$ cat config.mk
export PLATFORM = ihp-sg13g2
export DESIGN_NAME = spw_rx_crc_check
export DESIGN_NICKNAME = d
export VERILOG_FILES = /design/src/rtl/spw_pkg.sv /design/src/rtl/crc32_byte_next.sv /design/src/rtl/spw_rx_crc_check.sv
export SDC_FILE = /design/constraint.sdc
export NUM_CORES = 1
export LEC_CHECK = 0
export BUFFER_PORTS_ARGS = -buffer_cell sg13g2_buf_2
export CAP_MARGIN = 10
export CORE_UTILIZATION = 54
export CTS_CLUSTER_DIAMETER = 40
export CTS_CLUSTER_SIZE = 4
export DETAILED_ROUTE_END_ITERATION = 6
export PLACE_DENSITY_LB_ADDON = 0.15
export SYNTH_ARGS = -nofsm -noshare
export SYNTH_HDL_FRONTEND = slang
export SYNTH_SLANG_ARGS = --single-unit
$ cat constraint.sdc
create_clock -name clk -period 1.3 [get_ports clk]
set_input_delay 0 -clock clk [delete_from_list [all_inputs] [get_ports clk]]
set_output_delay 0 -clock clk [all_outputs]
set_load 0.02 [all_outputs]
$ cat src/rtl/spw_pkg.sv
// Shared SpaceWire definitions: control N-char codes, CRC-32/BZIP2
// constants and the state type of the receive CRC checker.
package spw_pkg;

  // N-char encoding: bit 8 set marks a control character
  localparam logic [8:0] SPW_EOP = 9'h100;
  localparam logic [8:0] SPW_EEP = 9'h101;

  // CRC-32, non-reflected, MSB-first, trailer sent MS byte first
  localparam logic [31:0] CRC32_POLY   = 32'h04C11DB7;
  localparam logic [31:0] CRC32_INIT   = 32'hFFFFFFFF;
  localparam logic [31:0] CRC32_XOROUT = 32'hFFFFFFFF;

  // Number of trailing bytes held back while the packet streams
  localparam int unsigned TRAILER_BYTES = 4;

  // FILL: fewer than 4 bytes buffered; STREAM: delay line full
  typedef enum logic {
    ST_FILL   = 1'b0,
    ST_STREAM = 1'b1
  } chk_state_e;

endpackage

$ cat src/rtl/crc32_byte_next.sv
// Combinational CRC-32 byte step (MSB-first, non-reflected).
// Shared by the receive checker and the transmit-side generator.
module crc32_byte_next
  import spw_pkg::*;
(
  input  logic [31:0] crc_i,
  input  logic [7:0]  data_i,
  output logic [31:0] crc_o
);

  // Fold the byte into the top of the register, then shift out 8 bits
  always_comb begin
    logic [31:0] c;
    c = crc_i ^ {data_i, 24'h000000};
    for (int i = 0; i < 8; i++) begin
      if (c[31]) begin
        c = {c[30:0], 1'b0} ^ CRC32_POLY;
      end else begin
        c = {c[30:0], 1'b0};
      end
    end
    crc_o = c;
  end

endmodule

$ cat src/rtl/spw_rx_crc_check.sv
// Receive-side SpaceWire packet checker. Holds back the last 4 bytes of
// each packet (the CRC-32 trailer), forwards the payload and ends the
// packet with EOP on a CRC match or EEP otherwise.
// Optional macro SPW_CRC_ERRCNT_EN adds saturating err_cnt/pkt_cnt.
//
// Handshake: a char moves across an interface on any rising edge where
// valid && ready are both high; valid never depends on ready, and a
// producer holds its data stable while valid is high and ready is low.
// Here in_ready = !out_valid || out_ready, so the single output register
// can always take the result of an accepted input.
module spw_rx_crc_check
  import spw_pkg::*;
#(
  parameter int CNT_W = 16
) (
  input  logic             clk,
  input  logic             rst_n,
  input  logic [8:0]       in_data,
  input  logic             in_valid,
  output logic             in_ready,
  output logic [8:0]       out_data,
  output logic             out_valid,
  input  logic             out_ready,
  output logic             crc_ok,
  output logic             crc_err,
  output logic             runt_err,
`ifdef SPW_CRC_ERRCNT_EN
  output logic [CNT_W-1:0] err_cnt,
  output logic [CNT_W-1:0] pkt_cnt,
`endif
  output logic             dbg_state
);

  chk_state_e        state_q, state_d;
  logic [2:0]        fill_q, fill_d;
  logic [3:0][7:0]   dly_q, dly_d;      // dly[3] is the oldest byte
  logic [31:0]       crc_q, crc_d;
  logic [8:0]        out_data_q, out_data_d;
  logic              out_valid_q, out_valid_d;
  logic              crc_ok_q, crc_ok_d;
  logic              crc_err_q, crc_err_d;
  logic              runt_err_q, runt_err_d;
  logic              term_load;         // a terminator enters the output register

  logic              accept;
  logic              is_eop;
  logic              crc_match;
  logic [31:0]       crc_fold;

  assign in_ready  = !out_valid_q || out_ready;
  assign accept    = in_valid && in_ready;
  assign is_eop    = (in_data == SPW_EOP);
  // Trailer arrives MS byte first, so the oldest buffered byte is the MSB
  assign crc_match = ((crc_q ^ CRC32_XOROUT) == {dly_q[3], dly_q[2], dly_q[1], dly_q[0]});

  crc32_byte_next u_crc_next (
    .crc_i  (crc_q),
    .data_i (dly_q[3]),
    .crc_o  (crc_fold)
  );

  // Next-state: delay line, CRC, FSM and output register
  always_comb begin
    state_d     = state_q;
    fill_d      = fill_q;
    dly_d       = dly_q;
    crc_d       = crc_q;
    out_data_d  = out_data_q;
    out_valid_d = out_valid_q && !out_ready;
    crc_ok_d    = 1'b0;
    crc_err_d   = 1'b0;
    runt_err_d  = 1'b0;
    term_load   = 1'b0;

    if (accept) begin
      if (!in_data[8]) begin
        dly_d = {dly_q[2:0], in_data[7:0]};
        unique case (state_q)
          ST_FILL: begin
            fill_d = fill_q + 3'd1;
            if (fill_q == 3'(TRAILER_BYTES - 1)) begin
              state_d = ST_STREAM;
            end
          end
          ST_STREAM: begin
            // Oldest byte is now known to be payload, not trailer
            out_data_d  = {1'b0, dly_q[3]};
            out_valid_d = 1'b1;
            crc_d       = crc_fold;
          end
          default: ;
        endcase
      end else begin
        // Any terminator closes the packet and rearms for the next one
        out_valid_d = 1'b1;
        term_load   = 1'b1;
        fill_d      = 3'd0;
        crc_d       = CRC32_INIT;
        state_d     = ST_FILL;
        if (is_eop && state_q == ST_STREAM) begin
          if (crc_match) begin
            out_data_d = SPW_EOP;
            crc_ok_d   = 1'b1;
          end else begin
            out_data_d = SPW_EEP;
            crc_err_d  = 1'b1;
          end
        end else if (is_eop) begin
          out_data_d = SPW_EEP;
          runt_err_d = 1'b1;
        end else begin
          // EEP or unknown control code: link already reported it
          out_data_d = SPW_EEP;
        end
      end
    end
  end

  // State register with asynchronous clear
  always_ff @(posedge clk or negedge rst_n) begin
    if (!rst_n) begin
      state_q     <= ST_FILL;
      fill_q      <= 3'd0;
      dly_q       <= '0;
      crc_q       <= CRC32_INIT;
      out_data_q  <= 9'h000;
      out_valid_q <= 1'b0;
      crc_ok_q    <= 1'b0;
      crc_err_q   <= 1'b0;
      runt_err_q  <= 1'b0;
    end else begin
      state_q     <= state_d;
      fill_q      <= fill_d;
      dly_q       <= dly_d;
      crc_q       <= crc_d;
      out_data_q  <= out_data_d;
      out_valid_q <= out_valid_d;
      crc_ok_q    <= crc_ok_d;
      crc_err_q   <= crc_err_d;
      runt_err_q  <= runt_err_d;
    end
  end

  assign out_data  = out_data_q;
  assign out_valid = out_valid_q;
  assign crc_ok    = crc_ok_q;
  assign crc_err   = crc_err_q;
  assign runt_err  = runt_err_q;
  assign dbg_state = state_q;

`ifdef SPW_CRC_ERRCNT_EN
  logic [CNT_W-1:0] err_cnt_q;
  logic [CNT_W-1:0] pkt_cnt_q;

  // Saturating counters, updated on the edge that loads the terminator
  always_ff @(posedge clk or negedge rst_n) begin
    if (!rst_n) begin
      err_cnt_q <= '0;
      pkt_cnt_q <= '0;
    end else begin
      if ((crc_err_d || runt_err_d) && (err_cnt_q != '1)) begin
        err_cnt_q <= err_cnt_q + CNT_W'(1);
      end
      if (term_load && (pkt_cnt_q != '1)) begin
        pkt_cnt_q <= pkt_cnt_q + CNT_W'(1);
      end
    end
  end

  assign err_cnt = err_cnt_q;
  assign pkt_cnt = pkt_cnt_q;
`endif

endmodule

==> impl_metrics.json <==
{
  "grt_pass1_vias": 3039,
  "hold_viol": 0,
  "worstHoldPathCells": 3,
  "port_buffers": 27,
  "core.rowCount": 30,
  "fmax_mhz": 810,
  "cts_tree": "done",
  "gp_congestion": 0.447,
  "grt_max_degree": 17,
  "numCtsBuffers": 17,
  "post-route-period-util_pct": 95.0,
  "synth_comb_area_leader": "XOR/XNOR gates",
  "skew_ps": 6.46,
  "drv_fanout": 1,
  "drtIter0Drc": 167,
  "drv_slew": 0,
  "min_period_ps": 1230,
  "setup_viol": 0,
  "relSlewSlack_pct": 89.9,
  "grtUsageTotal_pct": 8.32,
  "clkTransAtPathRegs_ps": 30,
  "endpoint_kind": "flop",
  "yosys.cell_count.top_type": "dfrbpq_1",
  "die_w_um": 150,
  "avgSynthCellArea_um2": 20.2,
  "nNetsFinal": 490,
  "ios": 28,
  "cts_max_path_buffers": 2,
  "syn_to_final_growth_pct": 20.8,
  "dr.pass1.iters": 4,
  "clock_sinks": 81,
  "crit_path_start_kind": "flop",
  "drive_gt1_share_pct": 13.3,
  "num_vias": 2954,
  "antenna_left": 0,
  "ys_warn_count": 1,
  "gr-total-overflow": 0,
  "min_from": "in_data[6]",
  "crit_type": "flop to flop",
  "cts_root_buf": "buf_4",
  "dieArea_um2": 22600,
  "grt_pass1_wl_um": 20500,
  "syn_area_um2": 7170,
  "ys_types": 23,
  "postLayoutCoreUtil_pct": 66.5,
  "setup_tns_ps": 0,
  "synth_simple_gate_area_share_pct": 8.51,
  "worstMarginPinSlew_ps": 254,
  "arrival_ps": 1450,
  "synth_top_area_cell": "dfrbpq_1",
  "core_area_um2": 13000,
  "ys_seq_area_share_pct": 55.4,
  "synth_common_cells": "dfrbpq_1, xnor2_1, nand2_1",
  "syn_inst": 354,
  "yosys_most_used_dff": "dfrbpq_1",
  "violations": "max-fanout violations",
  "hold_path_end": "dly_q[6]",
  "netlist.area_leader.share_pct": 55.4,
  "ys_ff_latch": 81,
  "synthTopCellsByArea": "dfrbpq_1, xnor2_1, mux2_1, xor2_1, o21ai_1",
  "required_ps": 1520,
  "htreeDepth": 4,
  "drt-wirelength-per-cell_um": 26.8,
  "rr_startpoint": "dly_q[28]",
  "synth_compound_area_share_pct": 6.55,
  "hpwl_um": 9780,
  "n_antenna_cell": 0,
  "maxCapViolCount": 0,
  "wl_um": 13100,
  "cp_max_fo": 5,
  "hold_class": "input pin to flop",
  "die_h_um": 150,
  "nWellTaps": 0,
  "regToRegSetupSlack_ps": 70,
  "r2r_cells": 6,
  "synth_xor_area_share_pct": 19.2,
  "r2r-end": "out_data[0]",
  "drc": 0,
  "initial_core_util_pct": 55.1,
  "vias_per_cell": 6.03,
  "muxShareOfSynthArea_pct": 8.10,
  "clk_latency_ps": 340,
  "antenna_found_initial": 0,
  "synth_nets": 367,
  "outcome": "finished, violations left",
  "rsz0062_at_grt": "yes"
}
-- registers in the layout (all words and copies together) (netlist names) --
register	count
dly_q	32
crc_ok	1
out_valid	1
runt_err	1
dbg_state	1
crc_err	1
crc_q	32
fill_q	3
out_data	9
-- how the worst max path moves through the flow --
stage	slack (ps)	cells past startpoint	end	startpoint
5_1_grt	-30	7	crc_q[8]	dly_q[28]
4_1_cts	6	5	crc_q[13]	dly_q[27]
6_report	70	6	out_data[0]	dly_q[28]
2_1_floorplan	-20	5	crc_q[2]	dly_q[31]
3_3_place_gp	-70	5	out_data[0]	dly_q[28]
3_5_place_dp	-130	5	crc_q[26]	dly_q[28]
-- repair_timing --
item                                    CTS  global route
endpoints found under the hold margin    19             0
pin swaps                                 5             9
gates cloned                              0             0
resized for setup                         0             7
hold buffers                             13             0
setup buffers                             5            14
endpoints found under the setup margin   13            15
-- per-stage QoR --
stage          setup slack [ps]  instances  hold slack, ps  instance area, um^2
2_1_floorplan             -17.2        354            97.0                 7170
3_3_place_gp              -67.5        425             196                 7750
3_5_place_dp               -133        426             198                 7760
4_1_cts                    6.42        476             211                 8520
5_1_grt                   -29.9        490             209                 8650
6_report                   65.5        490             225                 8650
-- routing by layer --
layer   track usage (%)  wire length, um
Metal2             21.0             6720
Metal3             13.1             5840
Metal4            0.123              591
Metal5                0                0
-- layout make-up --
type | instances | area, um^2
fill | 599 | 4350
sequential | 81 | 3970
multi-input combinational | 248 | 3050
timing repair buffer | 117 | 1090
clock buffer | 17 | 392
clock inverter | 15 | 81.6
inverter | 12 | 65.3
-- critical path, cell delays in order, from the launching register on --
cell and delay, ps:
dfrbpq_1 220, xnor2_1 110, buf_2 130, nand4_1 130, or4_1 290, nor4_1 170, o21ai_1 80
-- logic make-up after synthesis --
group / Yosys count
compound gates: 49
xor+xnor: 95
buf+inv: 25
flops: 81
mux: 32
simple gates: 72
-- cells in the final DEF (no fill, tap or decap) --
cell,count
dfrbpq_1,79
nor4_1,5
a21oi_1,4
nand2_1,40
buf_2,40
nor4_2,1
nand3b_1,1
nand2b_1,2
and4_1,1
buf_1,59
buf_8,18
buf_4,4
o21ai_1,33
xor2_1,27
dlygate4sd3_1,13
or2_1,1
or3_1,1
nor2_1,6
nand4_1,6
a22oi_1,10
and2_1,1
inv_1,27
nand3_1,3
or4_1,1
xnor2_1,68
a21o_1,2
mux2_1,32
dfrbpq_2,2
nor3_1,3
Power is not shown: default switching activity piles up to over one toggle a cycle in this logic, so the estimate is an artifact.
